Note: the PDK is modified. The flow below ran on ASAP7 with modified .lib files, in which the cells' delays, pin capacitances and power were randomly rescaled. The results are therefore not those of the original ASAP7. The other PDK files (.lef, .gds, wire RC) are unchanged.

<file path="config.mk">
export PLATFORM = asap7
export DESIGN_NAME = reg_writeback
export DESIGN_NICKNAME = d
export VERILOG_FILES = /design/src/rtl/reg_writeback_pkg.sv /design/src/rtl/wb_fifo.sv /design/src/rtl/reg_writeback.sv
export SDC_FILE = /design/constraint.sdc
export NUM_CORES = 1
export LEC_CHECK = 0
export ABC_AREA = 1
export ABC_CLOCK_PERIOD_IN_PS = 341
export BC_NLDM_LIB_FILES = /design/modified/asap7sc7p5t_AO_RVT_FF_nldm_211120.lib /design/modified/asap7sc7p5t_INVBUF_RVT_FF_nldm_220122.lib /design/modified/asap7sc7p5t_OA_RVT_FF_nldm_211120.lib /design/modified/asap7sc7p5t_SIMPLE_RVT_FF_nldm_211120.lib /design/modified/asap7sc7p5t_SEQ_RVT_FF_nldm_220123.lib
export BUFFER_PORTS_ARGS = -buffer_cell BUFx2_ASAP7_75t_R
export CAP_MARGIN = 20
export CORE_MARGIN = 2
export CORE_UTILIZATION = 50
export CORNER = BC
export CTS_CLUSTER_DIAMETER = 25
export DETAILED_ROUTE_END_ITERATION = 7
export GPL_ROUTABILITY_DRIVEN = 1
export MAX_ROUTING_LAYER = M5
export PLACE_DENSITY = 0.72
export RECOVER_POWER = 50
export SLEW_MARGIN = 0
export SYNTH_ARGS = -nofsm -noshare
export SYNTH_HDL_FRONTEND = slang
export SYNTH_SLANG_ARGS = --single-unit
</file>
<file path="constraint.sdc">
# times in ps, capacitances in fF
create_clock -name clk -period 341 [get_ports clk]
set_input_delay 17.05 -clock clk [delete_from_list [all_inputs] [get_ports clk]]
set_output_delay 17.05 -clock clk [all_outputs]
set_load 1 [all_outputs]
</file>
<file path="src/rtl/reg_writeback_pkg.sv">
// Shared types and default sizing for the register write-back block.
// reg_id_t : architectural register index (32 registers, r0 hard-wired zero)
// op_t     : operand / result word
// wb_entry_t : one buffered long-latency result (destination + data)
package reg_writeback_pkg;

  localparam int unsigned REG_ID_W = 5;
  localparam int unsigned OP_W     = 32;
  localparam int unsigned NUM_REGS = 32;

  localparam int unsigned WB_FIFO_DEPTH_DEFAULT      = 2;
  localparam int unsigned WB_MAX_OUTSTANDING_DEFAULT = 4;

  typedef logic [REG_ID_W-1:0] reg_id_t;
  typedef logic [OP_W-1:0]     op_t;

  typedef struct packed {
    reg_id_t id;
    op_t     data;
  } wb_entry_t;

endpackage

</file>
<file path="src/rtl/wb_fifo.sv">
// Small circular buffer holding LSU results until the write port is free.
// Ports:
//   clk, rst_n        : clock, synchronous active-low reset
//   push_valid        : enqueue push_entry (accepted when not full, or when
//                       a pop happens in the same cycle)
//   push_entry        : result to enqueue
//   pop               : dequeue strobe (ignored when empty)
//   head              : oldest entry, valid while !empty
//   full, empty       : occupancy flags
module wb_fifo
  import reg_writeback_pkg::*;
#(
  parameter int unsigned DEPTH = WB_FIFO_DEPTH_DEFAULT
) (
  input  logic      clk,
  input  logic      rst_n,
  input  logic      push_valid,
  input  wb_entry_t push_entry,
  input  logic      pop,
  output wb_entry_t head,
  output logic      full,
  output logic      empty
);

  localparam int unsigned PTR_W = (DEPTH > 1) ? $clog2(DEPTH) : 1;
  localparam int unsigned CNT_W = $clog2(DEPTH + 1);

  wb_entry_t        mem [DEPTH];
  logic [PTR_W-1:0] wr_ptr;
  logic [PTR_W-1:0] rd_ptr;
  logic [CNT_W-1:0] count;
  logic             do_push;
  logic             do_pop;

  // Pointer increment with wrap at DEPTH (DEPTH need not be a power of two)
  function automatic logic [PTR_W-1:0] ptr_inc(input logic [PTR_W-1:0] p);
    return (p == PTR_W'(DEPTH - 1)) ? '0 : p + PTR_W'(1);
  endfunction

  assign full    = (count == CNT_W'(DEPTH));
  assign empty   = (count == '0);
  assign do_pop  = pop && !empty;
  assign do_push = push_valid && (!full || do_pop);
  assign head    = mem[rd_ptr];

  // Pointer and occupancy state
  always_ff @(posedge clk) begin
    if (!rst_n) begin
      wr_ptr <= '0;
      rd_ptr <= '0;
      count  <= '0;
    end else begin
      if (do_push) wr_ptr <= ptr_inc(wr_ptr);
      if (do_pop)  rd_ptr <= ptr_inc(rd_ptr);
      count <= count + CNT_W'(do_push) - CNT_W'(do_pop);
    end
  end

  // Storage needs no reset; entries are only read once written
  always_ff @(posedge clk) begin
    if (do_push) mem[wr_ptr] <= push_entry;
  end

endmodule

</file>
<file path="src/rtl/reg_writeback.sv">
// Register-file write-back arbiter with long-latency destination scoreboard.
// ALU results write one cycle later and always win the write port; LSU
// results are buffered in wb_fifo and drain when the ALU is idle. A pending
// bit per register tracks reserved long-latency destinations for decode.
// Optional macro WB_BYPASS_EN adds forwarding outputs and clears pending
// bits one cycle earlier (on the edge that registers the LSU write).
// Ports:
//   clk, rst_n                      : clock, synchronous active-low reset
//   alu_valid/alu_id/alu_data       : single-cycle result, always accepted
//   issue_valid/issue_id/issue_ready: reserve a long-latency destination
//   lsu_valid/lsu_id/lsu_data/lsu_ready : long-latency result handshake
//   enable_write/write_id/write_data: registered register-file write port
//   rs_id/rt_id, rs_pending/rt_pending : combinational hazard query
//   rs_fwd/rt_fwd, rs_fwd_data/rt_fwd_data : forwarding (WB_BYPASS_EN only)
module reg_writeback
  import reg_writeback_pkg::*;
#(
  parameter int unsigned WB_FIFO_DEPTH      = WB_FIFO_DEPTH_DEFAULT,
  parameter int unsigned WB_MAX_OUTSTANDING = WB_MAX_OUTSTANDING_DEFAULT
) (
  input  logic    clk,
  input  logic    rst_n,
  input  logic    alu_valid,
  input  reg_id_t alu_id,
  input  op_t     alu_data,
  input  logic    issue_valid,
  input  reg_id_t issue_id,
  output logic    issue_ready,
  input  logic    lsu_valid,
  input  reg_id_t lsu_id,
  input  op_t     lsu_data,
  output logic    lsu_ready,
  output logic    enable_write,
  output reg_id_t write_id,
  output op_t     write_data,
`ifdef WB_BYPASS_EN
  output logic    rs_fwd,
  output logic    rt_fwd,
  output op_t     rs_fwd_data,
  output op_t     rt_fwd_data,
`endif
  input  reg_id_t rs_id,
  input  reg_id_t rt_id,
  output logic    rs_pending,
  output logic    rt_pending
);

  localparam int unsigned CNT_W = $clog2(WB_MAX_OUTSTANDING + 1);

  logic [NUM_REGS-1:0] pending;
  logic [NUM_REGS-1:0] pending_d;
  logic [CNT_W-1:0]    outstanding;
  wb_entry_t           fifo_head;
  logic                fifo_full;
  logic                fifo_empty;
  logic                fifo_push;
  logic                fifo_pop;
  logic                alu_take;
  logic                issue_fire;
  logic                clr_fire;
  reg_id_t             clr_id;
  logic                wb_en_d;
  reg_id_t             wb_id_d;
  op_t                 wb_data_d;

  // Results for r0 are dropped outright: no write, no buffering
  assign lsu_ready = !fifo_full;
  assign fifo_push = lsu_valid && lsu_ready && (lsu_id != '0);
  assign alu_take  = alu_valid && (alu_id != '0);
  assign fifo_pop  = !alu_take && !fifo_empty;

  wb_fifo #(
    .DEPTH (WB_FIFO_DEPTH)
  ) u_fifo (
    .clk        (clk),
    .rst_n      (rst_n),
    .push_valid (fifo_push),
    .push_entry ({lsu_id, lsu_data}),
    .pop        (fifo_pop),
    .head       (fifo_head),
    .full       (fifo_full),
    .empty      (fifo_empty)
  );

  // Write-port select: ALU first, then oldest buffered LSU result
  always_comb begin
    wb_en_d   = 1'b0;
    wb_id_d   = '0;
    wb_data_d = '0;
    if (alu_take) begin
      wb_en_d   = 1'b1;
      wb_id_d   = alu_id;
      wb_data_d = alu_data;
    end else if (fifo_pop) begin
      wb_en_d   = 1'b1;
      wb_id_d   = fifo_head.id;
      wb_data_d = fifo_head.data;
    end
  end

  // Registered write port
  always_ff @(posedge clk) begin
    if (!rst_n) begin
      enable_write <= 1'b0;
      write_id     <= '0;
      write_data   <= '0;
    end else begin
      enable_write <= wb_en_d;
      write_id     <= wb_id_d;
      write_data   <= wb_data_d;
    end
  end

`ifdef WB_BYPASS_EN
  // Decode can forward the registered write, so the reservation ends as soon
  // as the write is registered
  assign clr_id   = fifo_head.id;
  assign clr_fire = fifo_pop && pending[fifo_head.id];

  assign rs_fwd      = enable_write && (write_id == rs_id) && (rs_id != '0);
  assign rt_fwd      = enable_write && (write_id == rt_id) && (rt_id != '0);
  assign rs_fwd_data = write_data;
  assign rt_fwd_data = write_data;
`else
  // Remembers that the current write came from the LSU path
  logic wb_from_lsu;

  always_ff @(posedge clk) begin
    if (!rst_n) wb_from_lsu <= 1'b0;
    else        wb_from_lsu <= fifo_pop;
  end

  // Without forwarding the reservation holds until the write is in the file
  assign clr_id   = write_id;
  assign clr_fire = enable_write && wb_from_lsu && pending[write_id];
`endif

  assign issue_ready = !pending[issue_id] && (outstanding < CNT_W'(WB_MAX_OUTSTANDING));
  assign issue_fire  = issue_valid && issue_ready && (issue_id != '0);

  // Clear applied before set so a same-bit collision leaves the bit set
  always_comb begin
    pending_d = pending;
    if (clr_fire)   pending_d[clr_id]   = 1'b0;
    if (issue_fire) pending_d[issue_id] = 1'b1;
  end

  // Scoreboard state
  always_ff @(posedge clk) begin
    if (!rst_n) begin
      pending     <= '0;
      outstanding <= '0;
    end else begin
      pending     <= pending_d;
      outstanding <= outstanding + CNT_W'(issue_fire) - CNT_W'(clr_fire);
    end
  end

  assign rs_pending = pending[rs_id] && (rs_id != '0);
  assign rt_pending = pending[rt_id] && (rt_id != '0);

  // An ALU write into a reserved register is a protocol violation upstream
  always_ff @(posedge clk) begin
    if (rst_n && alu_valid && (alu_id != '0)) begin
      assert (!pending[alu_id]);
    end
  end

endmodule

</file>
<file path="asap7_excerpts/config.mk">
# Some lines of asap7/config.mk
# A value set with ?= is a default, which the design's own settings replace.
export DONT_USE_CELLS          = *x1p*_ASAP7* *xp*_ASAP7*
export DONT_USE_CELLS          += SDF* ICG*
export IO_PLACER_H             ?= M4
export IO_PLACER_V             ?= M5
export MIN_ROUTING_LAYER       ?= M2
export MIN_CLK_ROUTING_LAYER   ?= M4
export MAX_ROUTING_LAYER       ?= M7
</file>
<file path="asap7_excerpts/tech.lef">
# Some lines of asap7/lef/asap7_tech_1x_201209.lef
LAYER M1
  TYPE ROUTING ;
  DIRECTION VERTICAL ;
  PITCH 0.036 ;
  WIDTH 0.018 ;
END M1
LAYER M2
  TYPE ROUTING ;
  DIRECTION HORIZONTAL ;
  WIDTH 0.018 ;
  PITCH 0.045 0.036 ;
END M2
LAYER M3
  TYPE ROUTING ;
  DIRECTION VERTICAL ;
  PITCH 0.036 ;
  WIDTH 0.018 ;
END M3
LAYER M4
  TYPE ROUTING ;
  DIRECTION HORIZONTAL ;
  PITCH 0.048 ;
  WIDTH 0.024 ;
END M4
LAYER M5
  TYPE ROUTING ;
  DIRECTION VERTICAL ;
  PITCH 0.048 ;
  WIDTH 0.024 ;
END M5
LAYER M6
  TYPE ROUTING ;
  DIRECTION HORIZONTAL ;
  PITCH 0.064 ;
  WIDTH 0.032 ;
END M6
LAYER M7
  TYPE ROUTING ;
  DIRECTION VERTICAL ;
  PITCH 0.064 ;
  WIDTH 0.032 ;
  TYPE ROUTING ;
  DIRECTION VERTICAL ;
END M7
# Some lines of asap7/lef/asap7sc7p5t_28_R_1x_220121a.lef
SITE asap7sc7p5t
  CLASS CORE ;
  SIZE 0.054 BY 0.270 ;
END asap7sc7p5t
</file>
<file path="asap7_excerpts/setRC.tcl">
# Some lines of asap7/setRC.tcl
# kohm/um and fF/um, for estimates until the routed wires are extracted.
set_layer_rc -layer M2 -resistance 4.62311E-02 -capacitance 1.84542E-01
set_layer_rc -layer M3 -resistance 3.63251E-02 -capacitance 1.53955E-01
set_layer_rc -layer M4 -resistance 2.03083E-02 -capacitance 1.89434E-01
set_layer_rc -layer M5 -resistance 1.93005E-02 -capacitance 1.71593E-01
set_layer_rc -layer M6 -resistance 1.18619E-02 -capacitance 1.76146E-01
set_layer_rc -layer M7 -resistance 1.25311E-02 -capacitance 1.47030E-01
set_wire_rc -signal -resistance 3.23151E-02 -capacitance 1.73323E-01
set_wire_rc -clock -resistance 5.13971E-02 -capacitance 1.44549E-01
</file>
<file path="asap7_excerpts/modified/cells.lib">
/* modified .lib: these are not the original PDK's values */
/* An excerpt, not the whole library; the values are the modified ones that the flow read. Cells:
   for some kinds of gate, the type with the most instances after synthesis of the first run. It
   also covers part of the worst setup path after layout of the first run. Some of that path's arcs
   have their delay table, with only the index points near the path's slews and loads. Of an arc's
   conditions, only those that set its delay on the path are kept. The other tables are samples, cut
   to their first index points. All files have the units and conditions of the first. Everything
   else is left out. */
/* /design/modified/asap7sc7p5t_AO_RVT_FF_nldm_211120.lib (modified) */
library (asap7sc7p5t_AO_RVT_FF_nldm_211120) {
  delay_model : table_lookup;
  capacitive_load_unit (1,ff);
  leakage_power_unit : "1pW";
  time_unit : "1ps";
  voltage_unit : "1V";
  nom_voltage : 0.77;
  lu_table_template (delay_template_7x7_x1) {
    variable_1 : input_net_transition;
    variable_2 : total_output_net_capacitance;
  }
  power_lut_template (power_template_7x7_x1) {
    variable_1 : input_transition_time;
    variable_2 : total_output_net_capacitance;
  }
  cell (AO21x1_ASAP7_75t_R) {
    area : 0.08748;
    leakage_power () {
      value : 95.1375;
    }
    pin (Y) {
      direction : output;
      function : "(A1 * A2) + (B)";
      max_capacitance : 46.08;
      internal_power () {
        related_pin : "B";
        when : "(!A1 * !A2)";
        rise_power (power_template_7x7_x1) {
          index_1 ("5, 10");
          index_2 ("0.72, 1.44, 2.88");
          values ( \
            "0.127054, 0.133031, 0.138215", \
            "0.120954, 0.125872, 0.131237" \
          );
        }
      }
    }
    pin (A1) {
      direction : input;
      capacitance : 0.892812;
    }
    pin (A2) {
      direction : input;
      capacitance : 0.913209;
    }
    pin (B) {
      direction : input;
      capacitance : 0.913627;
    }
  }
  cell (AOI21x1_ASAP7_75t_R) {
    area : 0.11664;
    pin (Y) {
      direction : output;
      function : "(!A1 * !B) + (!A2 * !B)";
      max_capacitance : 23.04;
      timing () {
        related_pin : "A1";
        timing_sense : negative_unate;
        timing_type : combinational;
        cell_fall (delay_template_7x7_x1) {
          index_1 ("20, 40");
          index_2 ("1.44, 2.88");
          values ( \
            "12.4946, 16.2005", \
            "15.7668, 20.6671" \
          );
        }
      }
    }
    pin (A1) {
      direction : input;
      capacitance : 1.7853;
    }
    pin (A2) {
      direction : input;
      capacitance : 1.56927;
    }
    pin (B) {
      direction : input;
      capacitance : 1.78793;
    }
  }
}
/* /design/modified/asap7sc7p5t_INVBUF_RVT_FF_nldm_220122.lib (modified) */
library (asap7sc7p5t_INVBUF_RVT_FF_nldm_211120) {
  lu_table_template (delay_template_7x7_x1) {
    variable_1 : input_net_transition;
    variable_2 : total_output_net_capacitance;
  }
  cell (BUFx2_ASAP7_75t_R) {
    area : 0.0729;
    leakage_power () {
      value : 141.775;
    }
    pin (Y) {
      direction : output;
      function : "A";
      max_capacitance : 92.16;
      timing () {
        related_pin : "A";
        timing_sense : positive_unate;
        timing_type : combinational;
        cell_rise (delay_template_7x7_x1) {
          index_1 ("5, 10, 20");
          index_2 ("1.44, 2.88, 5.76");
          values ( \
            "8.34145, 9.84477, 12.5105", \
            "9.34375, 10.8432, 13.5106", \
            "11.12, 12.6101, 15.2707" \
          );
        }
      }
    }
    pin (A) {
      direction : input;
      capacitance : 0.779007;
    }
  }
  cell (INVx1_ASAP7_75t_R) {
    area : 0.04374;
    leakage_power () {
      value : 40.1179;
    }
    pin (Y) {
      direction : output;
      function : "!A";
      max_capacitance : 46.08;
      timing () {
        related_pin : "A";
        timing_sense : negative_unate;
        timing_type : combinational;
        cell_rise (delay_template_7x7_x1) {
          index_1 ("20, 40, 80");
          index_2 ("0.72, 1.44, 2.88, 5.76");
          values ( \
            "10.163, 13.5189, 18.8069, 27.7031", \
            "13.5516, 18.0019, 25.0856, 35.8121", \
            "18.2144, 24.3245, 33.7674, 48.2079" \
          );
        }
      }
    }
    pin (A) {
      direction : input;
      capacitance : 0.916179;
    }
  }
}
/* /design/modified/asap7sc7p5t_OA_RVT_FF_nldm_211120.lib (modified) */
library (asap7sc7p5t_OA_RVT_FF_nldm_211120) {
  lu_table_template (delay_template_7x7_x1) {
    variable_1 : input_net_transition;
    variable_2 : total_output_net_capacitance;
  }
  cell (OA21x2_ASAP7_75t_R) {
    area : 0.10206;
    leakage_power () {
      value : 124.313;
    }
    pin (Y) {
      direction : output;
      function : "(A1 * B) + (A2 * B)";
      max_capacitance : 92.16;
    }
    pin (A1) {
      direction : input;
      capacitance : 0.822415;
    }
    pin (A2) {
      direction : input;
      capacitance : 0.862492;
    }
    pin (B) {
      direction : input;
      capacitance : 0.846307;
    }
  }
  cell (OAI21x1_ASAP7_75t_R) {
    area : 0.11664;
    pin (Y) {
      direction : output;
      function : "(!A1 * !A2) + (!B)";
      max_capacitance : 46.08;
      timing () {
        related_pin : "B";
        timing_sense : negative_unate;
        timing_type : combinational;
        when : "(!A1 * A2)";
        cell_rise (delay_template_7x7_x1) {
          index_1 ("5, 10, 20");
          index_2 ("2.88, 5.76");
          values ( \
            "5.52831, 8.34806", \
            "6.74663, 9.59249", \
            "8.84402, 12.138" \
          );
        }
      }
    }
    pin (A1) {
      direction : input;
      capacitance : 1.64815;
    }
    pin (A2) {
      direction : input;
      capacitance : 1.43496;
    }
    pin (B) {
      direction : input;
      capacitance : 1.83392;
    }
  }
}
/* /design/modified/asap7sc7p5t_SIMPLE_RVT_FF_nldm_211120.lib (modified) */
library (asap7sc7p5t_SIMPLE_RVT_FF_nldm_250407) {
  lu_table_template (delay_template_7x7) {
    variable_1 : input_net_transition;
    variable_2 : total_output_net_capacitance;
  }
  power_lut_template (power_template_7x7) {
    variable_1 : input_transition_time;
    variable_2 : total_output_net_capacitance;
  }
  cell (AND2x2_ASAP7_75t_R) {
    area : 0.08748;
    pin (Y) {
      direction : output;
      function : "(A * B)";
      max_capacitance : 92.16;
      timing () {
        related_pin : "B";
        timing_sense : positive_unate;
        timing_type : combinational;
        cell_rise (delay_template_7x7) {
          index_1 ("20, 40");
          index_2 ("1.44, 2.88, 5.76");
          values ( \
            "16.4331, 18.6324, 22.4622", \
            "19.536, 21.7797, 25.654" \
          );
        }
      }
    }
    pin (A) {
      direction : input;
      capacitance : 0.610769;
    }
    pin (B) {
      direction : input;
      capacitance : 0.623172;
    }
  }
  cell (AND3x1_ASAP7_75t_R) {
    area : 0.08748;
    cell_leakage_power : 70.9305;
    leakage_power () {
      value : 70.9305;
    }
    pin (Y) {
      direction : output;
      function : "(A * B * C)";
      max_capacitance : 46.08;
    }
    pin (A) {
      direction : input;
      capacitance : 0.705588;
    }
    pin (B) {
      direction : input;
      capacitance : 0.661443;
    }
    pin (C) {
      direction : input;
      capacitance : 0.69705;
    }
  }
  cell (FAx1_ASAP7_75t_R) {
    area : 0.20412;
    cell_leakage_power : 162.882;
    leakage_power () {
      value : 162.882;
    }
    pin (CON) {
      direction : output;
      function : "(!A * !B) + (!A * !CI) + (!B * !CI)";
      max_capacitance : 46.08;
      timing () {
        related_pin : "CI";
        timing_sense : negative_unate;
        timing_type : combinational;
        when : "(A * !B)";
        cell_fall (delay_template_7x7) {
          index_1 ("20, 40");
          index_2 ("0.72, 1.44, 2.88");
          values ( \
            "16.7263, 20.1714, 26.7047", \
            "20.9899, 25.5314, 33.2106" \
          );
        }
      }
    }
    pin (SN) {
      direction : output;
      function : "(A * B * !CI) + (A * !B * CI) + (!A * B * CI) + (!A * !B * !CI)";
      max_capacitance : 46.08;
    }
    pin (A) {
      direction : input;
      capacitance : 2.84016;
    }
    pin (B) {
      direction : input;
      capacitance : 3.11635;
    }
    pin (CI) {
      direction : input;
      capacitance : 2.29529;
    }
  }
  cell (NAND2x1_ASAP7_75t_R) {
    area : 0.08748;
    cell_leakage_power : 158.459;
    leakage_power () {
      value : 158.459;
    }
    pin (Y) {
      direction : output;
      function : "(!A) + (!B)";
      max_capacitance : 46.08;
      internal_power () {
        related_pin : "B";
        rise_power (power_template_7x7) {
          index_1 ("5, 10, 20");
          index_2 ("0.72, 1.44");
          values ( \
            "0.251222, 0.274667", \
            "0.22913, 0.24947", \
            "0.221319, 0.233488" \
          );
        }
      }
    }
    pin (A) {
      direction : input;
      capacitance : 1.28399;
    }
    pin (B) {
      direction : input;
      capacitance : 1.28585;
    }
  }
  cell (NAND2x2_ASAP7_75t_R) {
    area : 0.1458;
    pin (Y) {
      direction : output;
      function : "(!A) + (!B)";
      max_capacitance : 92.16;
      timing () {
        related_pin : "B";
        timing_sense : negative_unate;
        timing_type : combinational;
        cell_fall (delay_template_7x7) {
          index_1 ("5, 10");
          index_2 ("1.44, 2.88");
          values ( \
            "3.6371, 4.71854", \
            "4.43575, 5.73142" \
          );
        }
      }
    }
    pin (A) {
      direction : input;
      capacitance : 2.49792;
    }
    pin (B) {
      direction : input;
      capacitance : 2.64389;
    }
  }
  cell (NOR2x1_ASAP7_75t_R) {
    area : 0.08748;
    cell_leakage_power : 60.0935;
    leakage_power () {
      value : 60.0935;
    }
    pin (Y) {
      direction : output;
      function : "(!A * !B)";
      max_capacitance : 46.08;
      timing () {
        related_pin : "B";
        timing_sense : negative_unate;
        timing_type : combinational;
        cell_rise (delay_template_7x7) {
          index_1 ("10, 20, 40");
          index_2 ("0.72, 1.44");
          values ( \
            "7.05672, 9.0529", \
            "8.754, 11.4264", \
            "11.0279, 14.5016" \
          );
        }
      }
    }
    pin (A) {
      direction : input;
      capacitance : 1.50343;
    }
    pin (B) {
      direction : input;
      capacitance : 1.52378;
    }
  }
  cell (OR2x2_ASAP7_75t_R) {
    area : 0.08748;
    cell_leakage_power : 133.499;
    leakage_power () {
      value : 133.499;
    }
    pin (Y) {
      direction : output;
      function : "(A) + (B)";
      max_capacitance : 92.16;
      timing () {
        related_pin : "A";
        timing_sense : positive_unate;
        timing_type : combinational;
        cell_rise (delay_template_7x7) {
          index_1 ("5, 10");
          index_2 ("1.44, 2.88");
          values ( \
            "13.141, 15.3079", \
            "14.5768, 16.7381" \
          );
        }
      }
    }
    pin (A) {
      direction : input;
      capacitance : 0.752096;
    }
    pin (B) {
      direction : input;
      capacitance : 0.749375;
    }
  }
  cell (XOR2x2_ASAP7_75t_R) {
    area : 0.16038;
    cell_leakage_power : 186.11;
    leakage_power () {
      value : 186.11;
    }
    pin (Y) {
      direction : output;
      function : "(A * !B) + (!A * B)";
      max_capacitance : 92.16;
      timing () {
        related_pin : "A";
        timing_sense : non_unate;
        timing_type : combinational;
        cell_rise (delay_template_7x7) {
          index_1 ("5, 10, 20");
          index_2 ("1.44, 2.88");
          values ( \
            "20.6544, 22.966", \
            "21.9664, 24.2817", \
            "24.2481, 26.5654" \
          );
        }
      }
    }
    pin (A) {
      direction : input;
      capacitance : 1.15516;
    }
    pin (B) {
      direction : input;
      capacitance : 1.25482;
    }
  }
}
/* /design/modified/asap7sc7p5t_SEQ_RVT_FF_nldm_220123.lib (modified) */
library (asap7sc7p5t_SEQ_RVT_FF_nldm_220123) {
  lu_table_template (delay_template_7x7) {
    variable_1 : input_net_transition;
    variable_2 : total_output_net_capacitance;
  }
  power_lut_template (passive_power_template_7x1) {
    variable_1 : input_transition_time;
  }
  cell (DFFHQNx1_ASAP7_75t_R) {
    area : 0.2916;
    leakage_power () {
      value : 262.215;
    }
    pin (QN) {
      direction : output;
      function : "IQN";
      max_capacitance : 46.08;
      timing () {
        related_pin : "CLK";
        timing_sense : non_unate;
        timing_type : rising_edge;
        cell_rise (delay_template_7x7) {
          index_1 ("5, 10");
          index_2 ("2.88, 5.76");
          values ( \
            "42.1076, 51.133", \
            "43.6315, 52.6772" \
          );
        }
      }
    }
    pin (CLK) {
      direction : input;
      capacitance : 0.631632;
      internal_power () {
        when : "(!D * !QN)";
        fall_power (passive_power_template_7x1) {
          index_1 ("5, 10, 20");
          values ( \
            "1.30659, 1.29604, 1.28666" \
          );
        }
      }
    }
    pin (D) {
      direction : input;
      capacitance : 0.751833;
    }
    ff (IQN,IQNN) {
      clocked_on : "CLK";
      next_state : "!D";
    }
  }
}
</file>
(results with the modified .lib)
**Use of the excerpt's cells after synthesis of the first run**

Instances and area:

| library cell | number | area of all instances (µm²) |
|---|---|---|
| DFFHQNx1 | 153 | 44.615 |
| AO21x1 | 130 | 11.372 |
| INVx1 | 130 | 5.686 |
| NAND2x1 | 121 | 10.585 |
| OA21x2 | 67 | 6.838 |
| NOR2x1 | 61 | 5.336 |
| OAI21x1 | 53 | 6.182 |
| BUFx2 | 52 | 3.791 |
| AND3x1 | 51 | 4.461 |
| AND2x2 | 41 | 3.587 |
| NAND2x2 | 6 | 0.875 |
| XOR2x2 | 4 | 0.642 |
| AOI21x1 | 4 | 0.467 |
| OR2x2 | 3 | 0.262 |
| FAx1 | 1 | 0.204 |
| other types (19) | 155 | 19.523 |
| total | 1032 | 124.426 |

**Slew, load and delay along the final worst setup path of the first run**

Loads are pin plus wire capacitance. Wire resistance can move a delay away from a plain table lookup.

- Path type: reg-to-reg
- Clock arrival at the launching flip-flop: 45.2 ps

Arcs:

| library cell | arc | transitions | input wire delay (ps) | slew at the input (ps) | fanout | load capacitance (fF) | cell delay (ps) |
|---|---|---|---|---|---|---|---|
| DFFHQNx1 | CLK -> QN | rise -> rise | 0.0 | 9.9 | 3 | 3.68 | 46.0 |
| INVx1 | A -> Y | rise -> fall | 0.2 | 30.7 | 3 | 3.61 | 21.7 |
| NAND2x1 | A -> Y | fall -> rise | 0.3 | 29.1 | 11 | 18.21 | 42.4 |
| OAI22x1 | A1 -> Y | rise -> fall | 3.1 | 85.0 | 1 | 1.57 | 15.9 |
| NOR2x1 | B -> Y | fall -> rise | 0.1 | 19.5 | 1 | 1.08 | 10.0 |
| OA21x2 | A1 -> Y | rise -> rise | 0.1 | 12.6 | 1 | 2.73 | 14.7 |
| NAND2x2 | B -> Y | rise -> fall | 0.2 | 9.8 | 2 | 2.75 | 5.4 |
| OA21x2 | A1 -> Y | fall -> fall | 0.4 | 7.2 | 2 | 3.29 | 14.8 |
| OAI21x1 | B -> Y | fall -> rise | 0.5 | 9.8 | 3 | 4.13 | 7.8 |
| AOI21x1 | A1 -> Y | rise -> fall | 0.2 | 22.0 | 2 | 2.65 | 16.0 |
| INVx1 | A -> Y | fall -> rise | 0.2 | 20.6 | 1 | 2.36 | 17.0 |
| FAx1 | CI -> CON | rise -> fall | 0.2 | 22.3 | 1 | 1.34 | 20.3 |
| FAx1 | CON -> SN | fall -> rise | 0.0 | 27.6 | 1 | 0.69 | 15.4 |
| AND2x2 | B -> Y | rise -> rise | 0.1 | 28.4 | 1 | 0.85 | 16.8 |

- Arrival time: 314.9 ps
- Required time: 374.9 ps
- Setup slack: 60.1 ps

(results with the modified .lib)
==> results.py, run 1 <==
metrics = {
    "status": {
        "status": "complete, no violations",
    },
    "drt": {
        "wire_per_inst_um": 2.03,
        "first_pass_iters": 4,
        "viasPerCell": 6.77,
        "postRouteAntennaNets": 0,
        "num_vias": 10073,
        "drtIter0Drc": 262,
        "drc": 0,
        "drt_wl_total_um": 3020,
    },
    "cts": {
        "cts_buffer_depth": 2,
        "cts-root-buf": "BUFx4",
        "ctsResizeCount": 0,
        "numCtsBuffers": 17,
        "cts.sinks": 153,
        "htreeDepth": 4,
        "clock_latency_ps": 46,
        "clk_pin_slew_ps": 10,
        "post-cts-setup-buffer-count": 0,
        "cts_tree": "built",
        "cts_hold_buf": 224,
    },
    "worst_hold_path": {
        "min_path_cells": 4,
        "whs_endpoint": "write_data[15]$_SDFF_PN0_",
        "min-delay-start": "alu_data[15]",
        "min-delay-path-class": "input port to flop",
    },
    "timing": {
        "clock_skew_ps": 4.83,
        "slew_violations": 0,
        "timing.slew.headroom": 0.497,
        "fin_tns_setup_ps": 0,
        "finalHoldViolations": 0,
        "period_share": 0.824,
        "setup_viol": 0,
        "rsz0062_at_grt": "no",
        "max_freq_ghz": 3.56,
        "min_period_ps": 281,
        "worst_pin_slew_ps": 161,
    },
    "final_layout": {
        "final_common_cell": "BUFx2",
        "drive_gt1_frac": 0.425,
        "layout_common_cells": "BUFx2, DFFHQNx1, INVx1",
        "fin_cells": 1488,
        "antenna_cells": 0,
        "nets": 1456,
        "num-fill-cells": 1242,
        "syn2layout_area_growth_pct": 25.3,
    },
    "placement": {
        "dp.cells": 1229,
        "port_buffers": 135,
        "gp_congestion": 0.684,
        "hpwl_um": 2030,
    },
    "floorplanning": {
        "core_um2": 242,
        "die_w_um": 19.8,
        "die_y_um": 19.8,
        "initial_core_util": 0.515,
        "io_pins": 136,
        "die-area_um2": 391,
        "row_count": 57,
    },
    "worst_setup_path": {
        "cp_data_arrival_time_ps": 315,
        "rrSetupSlack_ps": 60,
        "cp.required_ps": 375,
        "worst_r2r_path_depth": 12,
        "crit_path_end_kind": "flop",
        "critPathLaunchType": "flop",
        "crit_start": "write_id[0]$_SDFF_PN0_",
        "crit_type": "flop to flop",
        "reg2reg_to": "outstanding[1]$_SDFF_PN0_",
        "worst-path-max-fanout": 11,
        "rr_startpoint": "write_id[0]$_SDFF_PN0_",
    },
    "global_route": {
        "grt_max_degree": 48,
        "grt_overflow": 0,
        "grt_pass1_vias": 9456,
        "grt_pass1_wl_um": 4670,
        "grtUsageTotal": 0.120,
    },
    "synthesis": {
        "synth_ff_type": "DFFHQNx1",
        "syn_nets": 1127,
        "postSynth.asyncResetShare": 0,
        "ys_warn_count": 1,
        "synth_seq_cells": 153,
        "netlist_instances": 1032,
        "ys_seq_area_frac": 0.359,
        "synth.distinct_cells": 34,
        "synth_area_um2": 124,
        "syn_area_per_cell_um2": 0.121,
    },
    "run": {
        "maxCapViolCount": 0,
    },
    "power": {
        "power.total_mw": 2.99,
        "powerDensity_mw_per_mm2": 19200,
        "leakage_nw": 148,
        "max-vdd-ir-drop_uv": 6230,
    },
}
## final cells by class
type / instances / area [um2] / share of cell area
Clock buffer: 24 / 5.23 / 0.0336
Clock inverter: 8 / 0.744 / 0.00477
Sequential cell: 153 / 44.6 / 0.286
Timing Repair Buffer: 376 / 27.6 / 0.177
Tap cell: 114 / 3.32 / 0.0213
Inverter: 144 / 6.59 / 0.0423
Multi-Input combinational cell: 669 / 67.7 / 0.435
## logic make-up after synthesis
family / count (synthesis) / share of synthesized area
AND/OR/NAND/NOR: 335 / 0.264
AO/OA/AOI/OAI: 329 / 0.274
buffers and inverters: 210 / 0.0970
flip-flops: 153 / 0.359
XOR/XNOR: 4 / 0.00516
adder cells (fa/ha/maj): 1 / 0.00164
## sequential cells by signal, indices dropped and copies added (netlist names), 2 cells and up, named ones only
register	flops
pending	32
u_fifo.mem	74
write_id	5
write_data	32
outstanding	3
u_fifo.count	2
## per-stage QoR
step	cell area (um2)	util	hold WS [ps]	setup slack (ps)
5_1_grt	156	0.645	0.0634	54.3
2_1_floorplan	124	-	18.9	73.7
6_report	156	0.645	0.844	60.1
3_5_place_dp	133	0.552	27.3	66.4
4_1_cts	156	0.644	0.0550	68.4
3_3_place_gp	133	0.552	27.3	68.3
## synth_stat cells, types with 5 or more instances
| cell type | n | area (um2) |
|---|---|---|
| NOR2x1 | 61 | 5.34 |
| BUFx2 | 52 | 3.79 |
| OAI22x1 | 18 | 2.62 |
| OA21x2 | 67 | 6.84 |
| INVx2 | 9 | 0.525 |
| AO21x1 | 130 | 11.4 |
| NAND3x1 | 18 | 2.89 |
| OA211x2 | 7 | 0.816 |
| INVx1 | 130 | 5.69 |
| NAND2x1 | 121 | 10.6 |
| AND3x1 | 51 | 4.46 |
| BUFx6f | 7 | 1.02 |
| AND2x4 | 23 | 3.35 |
| NAND2x2 | 6 | 0.875 |
| INVx4 | 5 | 0.437 |
| AND2x2 | 41 | 3.59 |
| BUFx3 | 7 | 0.612 |
| AO32x1 | 38 | 4.43 |
| DFFHQNx1 | 153 | 44.6 |
| OAI21x1 | 53 | 6.18 |
| AO21x2 | 9 | 0.919 |
## power by group
part	internal [mW]	switching [mW]	leakage [nW]	total [mW]
clock network	0.445	0.346	8.92	0.791
logic	0.318	0.319	97.3	0.638
registers	1.49	0.0737	41.8	1.56
total	2.25	0.739	148	2.99
## routing by layer
layer,GRT usage,up-vias,routed length [um]
M5,0.0255,0,118
M6,-,0,0
M3,0.193,635,1490
M4,0.0281,100,305
M2,0.200,5271,1100
M7,-,-,0
M1,-,4067,-
## worst max-delay path by stage
stage                                            to  slack (ps)  cells after the start
after floorplan           outstanding[2]$_SDFF_PN0_          74                     13
final                     outstanding[1]$_SDFF_PN0_          60                     12
after CTS                 outstanding[1]$_SDFF_PN0_          68                     12
after global routing      outstanding[1]$_SDFF_PN0_          54                     12
after global placement    outstanding[2]$_SDFF_PN0_          68                     15
after detailed placement  outstanding[2]$_SDFF_PN0_          66                     15
## critical path, stage by stage (launching register included)
cell and delay [ps]:
DFFHQNx1 46, INVx1 22, NAND2x1 42, OAI22x1 16, NOR2x1 10, OA21x2 15, NAND2x2 5, OA21x2 15
OAI21x1 8, AOI21x1 16, INVx1 17, FAx1 36, AND2x2 17
Power figures use the tool's default switching activity.
==> run 2: changes to the inputs <==
--- a/config.mk
+++ b/config.mk
@@ -5,8 +5,8 @@
 export SDC_FILE = /design/constraint.sdc
 export NUM_CORES = 1
 export LEC_CHECK = 0
-export ABC_AREA = 1
-export ABC_CLOCK_PERIOD_IN_PS = 341
+export ABC_AREA = 0
+export ABC_CLOCK_PERIOD_IN_PS = 290
 export BC_NLDM_LIB_FILES = /design/modified/asap7sc7p5t_AO_RVT_FF_nldm_211120.lib /design/modified/asap7sc7p5t_INVBUF_RVT_FF_nldm_220122.lib /design/modified/asap7sc7p5t_OA_RVT_FF_nldm_211120.lib /design/modified/asap7sc7p5t_SIMPLE_RVT_FF_nldm_211120.lib /design/modified/asap7sc7p5t_SEQ_RVT_FF_nldm_220123.lib
 export BUFFER_PORTS_ARGS = -buffer_cell BUFx2_ASAP7_75t_R
 export CAP_MARGIN = 20
@@ -17,7 +17,7 @@
 export DETAILED_ROUTE_END_ITERATION = 7
 export GPL_ROUTABILITY_DRIVEN = 1
 export MAX_ROUTING_LAYER = M5
-export PLACE_DENSITY = 0.72
+export PLACE_DENSITY = 0.73
 export RECOVER_POWER = 50
 export SLEW_MARGIN = 0
 export SYNTH_ARGS = -nofsm -noshare
==> constraint.sdc (replaced) <==
# times in ps, capacitances in fF
create_clock -name clk -period 290 [get_ports clk]
set_input_delay 14.5 -clock clk [delete_from_list [all_inputs] [get_ports clk]]
set_output_delay 14.5 -clock clk [all_outputs]
set_load 1 [all_outputs]
(results with the modified .lib)
==> run 2 against run 1 <==
Net effect:
- the flow now finishes with violations (negative setup slack)
- utilization up 6.2 points
- cell count down 0.81%
- area after synthesis down 10%
- global-route usage up 1.4 points
- first-iteration DRC count up 6.1%
- combinational power up 5.2%
- clock power up 5.9%
- fmax down 3.3%
- via count up 1.3%
- hold slack better by 0.26 ps
- critical endpoint is now outstanding[2]$_SDFF_PN0_
- largest cell class unchanged
==> results.py, run 2 <==
metrics = {
    "placement": {
        "port_buffers": 135,
        "gp_congestion": 0.671,
        "dp.cells": 1182,
        "hpwl_um": 1960,
    },
    "timing": {
        "timing.slew.headroom": 0.482,
        "finalHoldViolations": 0,
        "setup_viol": 1,
        "worst_pin_slew_ps": 166,
        "rsz0062_at_grt": "yes",
        "fin_tns_setup_ps": -0.513,
        "max_freq_ghz": 3.44,
        "slew_violations": 0,
        "period_share": 1.00,
        "setup_ws_ps": -0.513,
        "clock_skew_ps": 4.03,
        "min_period_ps": 291,
    },
    "cts": {
        "cts.sinks": 153,
        "numCtsBuffers": 17,
        "cts_buffer_depth": 2,
        "htreeDepth": 4,
        "cts_tree": "built",
        "clock_latency_ps": 45,
        "clk_pin_slew_ps": 12,
        "cts-root-buf": "BUFx4",
    },
    "worst_setup_path": {
        "path_cells": "INVx1 -> AO21x1 -> AO21x1 -> AO21x1 -> OR5x1 -> OR2x2 -> XOR2x2 -> OR2x2 -> FAx1 -> XNOR2x2 -> XNOR2x2 -> AND2x2",
        "reg2reg_to": "outstanding[2]$_SDFF_PN0_",
        "cpPeakStageDelay_ps": 40,
        "worst-path-max-fanout": 2,
        "cp.buffers_inverters": 1,
        "cp_common_cell": "AO21x1",
        "rrSetupSlack_ps": -0.5,
        "cp.required_ps": 324,
        "cp_num_cells": 12,
        "cp_data_arrival_time_ps": 325,
        "critPathLaunchType": "flop",
        "path_delay_family": "simple AND/OR/NAND/NOR gates",
        "crit_path_end_kind": "flop",
        "worst_r2r_path_depth": 12,
        "rr_startpoint": "pending[9]$_SDFF_PN0_",
        "cp_slowest_cell": "DFFHQNx1",
        "crit_type": "flop to flop",
    },
    "drt": {
        "drt-m2-wl_um": 1060,
        "drtIter0Drc": 278,
        "drc": 0,
        "m4_length_um": 374,
        "num_vias": 10205,
        "first_pass_iters": 4,
        "postRouteAntennaNets": 0,
        "wire_per_inst_um": 2.22,
        "wl_m3_um": 1690,
        "viasPerCell": 6.91,
        "top_layer_used": "M5",
        "drt_wl_total_um": 3270,
    },
    "floorplanning": {
        "die-area_um2": 359,
        "die_y_um": 19.0,
        "die_w_um": 19.0,
        "core_um2": 217,
        "row_count": 54,
        "initial_core_util": 0.516,
        "io_pins": 136,
    },
    "global_route": {
        "grt_pass1_wl_um": 4780,
        "grt_max_degree": 47,
        "grt_pass1_vias": 9465,
        "grt_overflow": 0,
        "grtUsageTotal": 0.134,
    },
    "synthesis": {
        "synth_area_um2": 112,
        "ys_top_cells_by_count": "DFFHQNx1, NAND2x1, AO21x1",
        "syn_area_per_cell_um2": 0.123,
        "syn_nets": 1002,
        "synth_seq_cells": 153,
        "yosys-top-cells-area": "DFFHQNx1, NAND2x1, AO21x1",
        "ys_warn_count": 1,
        "netlist_instances": 907,
        "yosysTopAreaCellShare": 0.399,
        "postSynth.asyncResetShare": 0,
        "synth_ff_type": "DFFHQNx1",
        "synth.distinct_cells": 32,
        "yosysMostFrequentCell": "DFFHQNx1",
        "ys_seq_area_frac": 0.399,
        "synth_area_leader_cell": "DFFHQNx1",
    },
    "final_layout": {
        "antenna_cells": 0,
        "fin_cells": 1476,
        "layout_common_cells": "BUFx2, DFFHQNx1, NAND2x1",
        "largest_reg_flops": 74,
        "regMostFlops": "u_fifo.mem",
        "reg_top3": "u_fifo.mem x74, pending x32, write_data x32",
        "syn2layout_area_growth_pct": 36.8,
        "drive_gt1_frac": 0.480,
        "nets": 1450,
        "final_common_cell": "BUFx2",
        "final_util": 0.706,
    },
    "power": {
        "powerDensity_mw_per_mm2": 21900,
        "p_int_mw": 2.48,
        "p_comb_frac": 0.201,
        "power.total_mw": 3.34,
        "max-vdd-ir-drop_uv": 6950,
        "leakage_nw": 160,
        "power_frac_seq": 0.549,
        "clockPowerShare": 0.251,
        "switching_share": 0.258,
        "power.switching_mw": 0.862,
    },
    "worst_hold_path": {
        "min-delay-start": "alu_data[25]",
        "min_path_cells": 5,
        "whs_endpoint": "write_data[25]$_SDFF_PN0_",
        "min-delay-path-class": "input port to flop",
    },
    "status": {
        "status": "finished, violations left",
        "violations": "negative setup slack",
    },
    "run": {
        "maxCapViolCount": 0,
    },
}
==> run 2: changes by cell type in the layout (fill, tap and decap cells not counted), sizes merged, moves of 13 or more <==
cell   before  now
INV       152  102
NOR2       64   94
NAND3      19    1
OAI21      53    1
NAND2     127  144
AND3       51   38
OA211       7   52
AO21      139  109
OA21       67   25
BUF       400  517
OR3         4   19
OAI22      18    0
AND2       64   18
==> run 2: cell families after synthesis <==
group,count (synthesis),synth area share
adders and majority gates,1,0.00183
DFF,153,0.399
AOI/OAI and AO/OA,257,0.238
xor gates and xnor gates,5,0.00731
buffers and inverters,159,0.0881
and+or+nand+nor,332,0.266
==> run 2: power groups by stage <==
stage,clock [mW],combinational (mW),sequential (mW)
floorplan,0,0.422,1.86
global placement,0,0.528,1.86
detailed placement,0,0.530,1.86
CTS,0.835,0.644,1.83
global route,0.861,0.691,1.84
finish,0.838,0.671,1.84
==> run 2: worst max-delay path by stage <==
stage,start,end,slack (ps)
2_1_floorplan,write_id[4]$_SDFF_PN0_,outstanding[2]$_SDFF_PN0_,-14
3_3_place_gp,write_id[1]$_SDFF_PN0_,outstanding[2]$_SDFF_PN0_,-6
3_5_place_dp,write_id[1]$_SDFF_PN0_,outstanding[2]$_SDFF_PN0_,-8
4_1_cts,pending[9]$_SDFF_PN0_,outstanding[2]$_SDFF_PN0_,-3
5_1_grt,pending[9]$_SDFF_PN0_,outstanding[2]$_SDFF_PN0_,-7
6_report,pending[9]$_SDFF_PN0_,outstanding[2]$_SDFF_PN0_,-0.5
==> run 2: cell type report <==
cell class / count / area, um2
Clock buffer: 19 / 3.88
Clock inverter: 13 / 1.44
Fill cell: 939 / 63.6
Inverter: 90 / 4.14
Multi-Input combinational cell: 595 / 57.3
Sequential cell: 153 / 44.7
Tap cell: 108 / 3.15
Timing Repair Buffer: 498 / 38.3
==> run 2: routing by layer <==
metal | global-route usage | vias to the layer above
M1 | - | 3981
M5 | 0.0326 | 0
M2 | 0.208 | 5340
M4 | 0.0321 | 121
M6 | - | 0
M7 | - | -
M3 | 0.225 | 763
==> run 2: worst reg2reg max path, stage by stage, from the launching register on <==
cell and delay (ps):
DFFHQNx1 40, INVx1 14, AO21x1 20, AO21x1 17
AO21x1 19, OR5x1 35, OR2x2 21, XOR2x2 20
OR2x2 17, FAx1 20, XNOR2x2 27, XNOR2x2 17
AND2x2 12
==> run 2: through the flow <==
step	setup WS, ps	hold WS [ps]	instance area, um2
floorplan	-13.6	18.5	112
global placement	-5.94	26.5	129
detailed placement	-8.08	26.7	129
CTS	-2.96	-12.2	152
global route	-6.87	0.390	153
finish	-0.513	1.10	153
==> run 2: repair_timing <==
item	in CTS	in global routing
endpoints found under the hold margin	111	6
resized for setup	1	0
setup buffers	1	1
pin swaps	5	6
hold buffers	244	16
endpoints found under the setup margin	1	1
==> run 3: changes to the inputs <==
--- a/config.mk
+++ b/config.mk
@@ -18,7 +18,7 @@
 export GPL_ROUTABILITY_DRIVEN = 1
 export MAX_ROUTING_LAYER = M5
 export PLACE_DENSITY = 0.73
-export RECOVER_POWER = 50
+export RECOVER_POWER = 100
 export SLEW_MARGIN = 0
 export SYNTH_ARGS = -nofsm -noshare
 export SYNTH_HDL_FRONTEND = slang
(results with the modified .lib)
==> run 3 against run 2 <==
Net effect:
- the run still ends with negative setup slack unresolved
- fmax fell by 0.16%
- global-route usage stayed put
- utilization decreased by 0.13 points
- design area is 0.19% lower
- critical path depth unchanged
- non-clock buffer count did not move
- first-iteration DRC count grew 5.0%
- combinational power about the same
- die area stayed put
- sequential power about the same
- critical path type unchanged
- highest routed layer unchanged
==> results.py, run 3 (same netlist as run 2, synthesis figures left out) <==
metrics = {
    "timing": {
        "finalHoldViolations": 0,
        "setup_ws_ps": -0.980,
        "min_period_ps": 291,
        "slew_violations": 0,
        "worst_pin_slew_ps": 156,
        "fin_tns_setup_ps": -0.980,
        "clock_skew_ps": 3.87,
        "timing.slew.headroom": 0.512,
        "period_share": 1.00,
        "max_freq_ghz": 3.44,
        "rsz0062_at_grt": "yes",
        "setup_viol": 1,
    },
    "worst_setup_path": {
        "crit_type": "flop to flop",
        "rr_startpoint": "pending[9]$_SDFF_PN0_",
        "cp_data_arrival_time_ps": 325,
        "crit_start": "pending[9]$_SDFF_PN0_",
        "rrSetupSlack_ps": -1,
        "cp.required_ps": 324,
        "critPathLaunchType": "flop",
        "worst-path-max-fanout": 2,
        "crit_path_end_kind": "flop",
    },
    "drt": {
        "num_vias": 10231,
        "postRouteAntennaNets": 0,
        "wire_per_inst_um": 2.22,
        "drc": 0,
        "viasPerCell": 6.93,
        "wl_m3_um": 1700,
        "drt-m2-wl_um": 1060,
        "drtIter0Drc": 292,
        "top_layer_used": "M5",
        "first_pass_iters": 4,
        "m4_length_um": 366,
        "drt_wl_total_um": 3270,
    },
    "global_route": {
        "grt_pass1_vias": 9465,
        "grt_max_degree": 47,
        "grtUsageTotal": 0.134,
        "grt_overflow": 0,
        "grt_pass1_wl_um": 4780,
    },
    "status": {
        "status": "finished, violations left",
        "violations": "negative setup slack",
    },
    "cts": {
        "cts-root-buf": "BUFx4",
        "clock_latency_ps": 46,
        "clk_pin_slew_ps": 12,
        "cts_tree": "built",
        "cts_buffer_depth": 2,
        "numCtsBuffers": 17,
        "cts.sinks": 153,
        "htreeDepth": 4,
    },
    "floorplanning": {
        "io_pins": 136,
        "die_w_um": 19.0,
        "die_y_um": 19.0,
        "row_count": 54,
        "core_um2": 217,
        "die-area_um2": 359,
        "initial_core_util": 0.516,
    },
    "placement": {
        "placed_area_um2": 129,
        "gp_congestion": 0.671,
        "port_buffers": 135,
        "hpwl_um": 1960,
    },
    "final_layout": {
        "design_area_um2": 153,
        "regMostFlops": "u_fifo.mem",
        "num-fill-cells": 947,
        "reg_top3": "u_fifo.mem x74, pending x32, write_data x32",
        "final_common_cell": "BUFx2",
        "largest_reg_flops": 74,
        "drive_gt1_frac": 0.479,
        "nets": 1450,
        "antenna_cells": 0,
        "layout_common_cells": "BUFx2, DFFHQNx1, NAND2x1",
        "syn2layout_area_growth_pct": 36.5,
    },
    "worst_hold_path": {
        "min-delay-start": "alu_data[25]",
        "min-delay-path-class": "input port to flop",
    },
    "power": {
        "leakage_nw": 159,
        "switching_share": 0.258,
        "powerDensity_mw_per_mm2": 21900,
        "power.total_mw": 3.34,
        "p_comb_frac": 0.200,
        "power.switching_mw": 0.861,
        "p_int_mw": 2.48,
        "clockPowerShare": 0.251,
        "max-vdd-ir-drop_uv": 6960,
        "power_frac_seq": 0.549,
    },
    "run": {
        "maxCapViolCount": 0,
    },
}
==> run 3: cell count changes in the layout (fill, tap and decap cells not counted) <==
cell and delta:
BUFx2 +3, BUFx6f -2, BUFx3 -1, NAND3x1 +1, NAND3x2 -1
==> run 3: layout make-up <==
| class | instances | area [um2] | share of cell area |
|---|---|---|---|
| clock inverter | 13 | 1.44 | 0.00946 |
| multi-input combinational | 595 | 57.2 | 0.375 |
| sequential | 153 | 44.7 | 0.293 |
| clock buffer | 19 | 3.88 | 0.0254 |
| timing repair buffer | 498 | 38.1 | 0.250 |
| tap | 108 | 3.15 | 0.0206 |
| inverter | 90 | 4.14 | 0.0271 |
==> run 3: worst max-delay path, cell delays in order (launching register included) <==
cell and delay [ps]:
DFFHQNx1 40, INVx1 14, AO21x1 20, AO21x1 17
AO21x1 19, OR5x1 35, OR2x2 21, XOR2x2 19
OR2x2 17, FAx1 20, XNOR2x2 27, XNOR2x2 17
AND2x2 12
==> run 3: final timing paths <==
| path | endpoint | cells past startpoint |
|---|---|---|
| max | outstanding[2]$_SDFF_PN0_ | 12 |
| min | write_data[25]$_SDFF_PN0_ | 5 |
| max reg2reg | outstanding[2]$_SDFF_PN0_ | 12 |
| min reg2reg | outstanding[0]$_SDFF_PN0_ | 2 |
==> run 3: through the flow <==
stage	std cells	setup WS (ps)	utilization	hold slack, ps
floorplan	907	-13.6	-	18.5
global placement	1182	-5.94	0.594	26.5
detailed placement	1182	-8.08	0.594	26.7
CTS	1459	-2.96	0.701	-12.2
global route	1476	-6.87	0.705	0.390
finish	1476	-0.980	0.705	1.30
==> run 3: repair_timing <==
| action | in CTS | in global routing |
|---|---|---|
| gates resized for setup | 1 | 0 |
| endpoints found under the setup margin | 1 | 1 |
| pin swaps | 5 | 6 |
| gates cloned | 0 | 0 |
| endpoints found under the hold margin | 111 | 6 |
| hold buffers | 244 | 16 |
| setup buffers | 1 | 1 |
==> run 3: power by group through the flow <==
stage	Sequential, mW	Combinational (mW)	Clock [mW]
finish	1.84	0.669	0.838
CTS	1.83	0.644	0.835
floorplan	1.86	0.422	0
detailed placement	1.86	0.530	0
global route	1.84	0.689	0.861
global placement	1.86	0.528	0
==> run 3: metal layers <==
| metal | track usage | vias up |
|---|---|---|
| M5 | 0.0326 | 0 |
| M2 | 0.208 | 5351 |
| M6 | - | 0 |
| M3 | 0.225 | 777 |
| M7 | - | - |
| M4 | 0.0321 | 122 |
| M1 | - | 3981 |
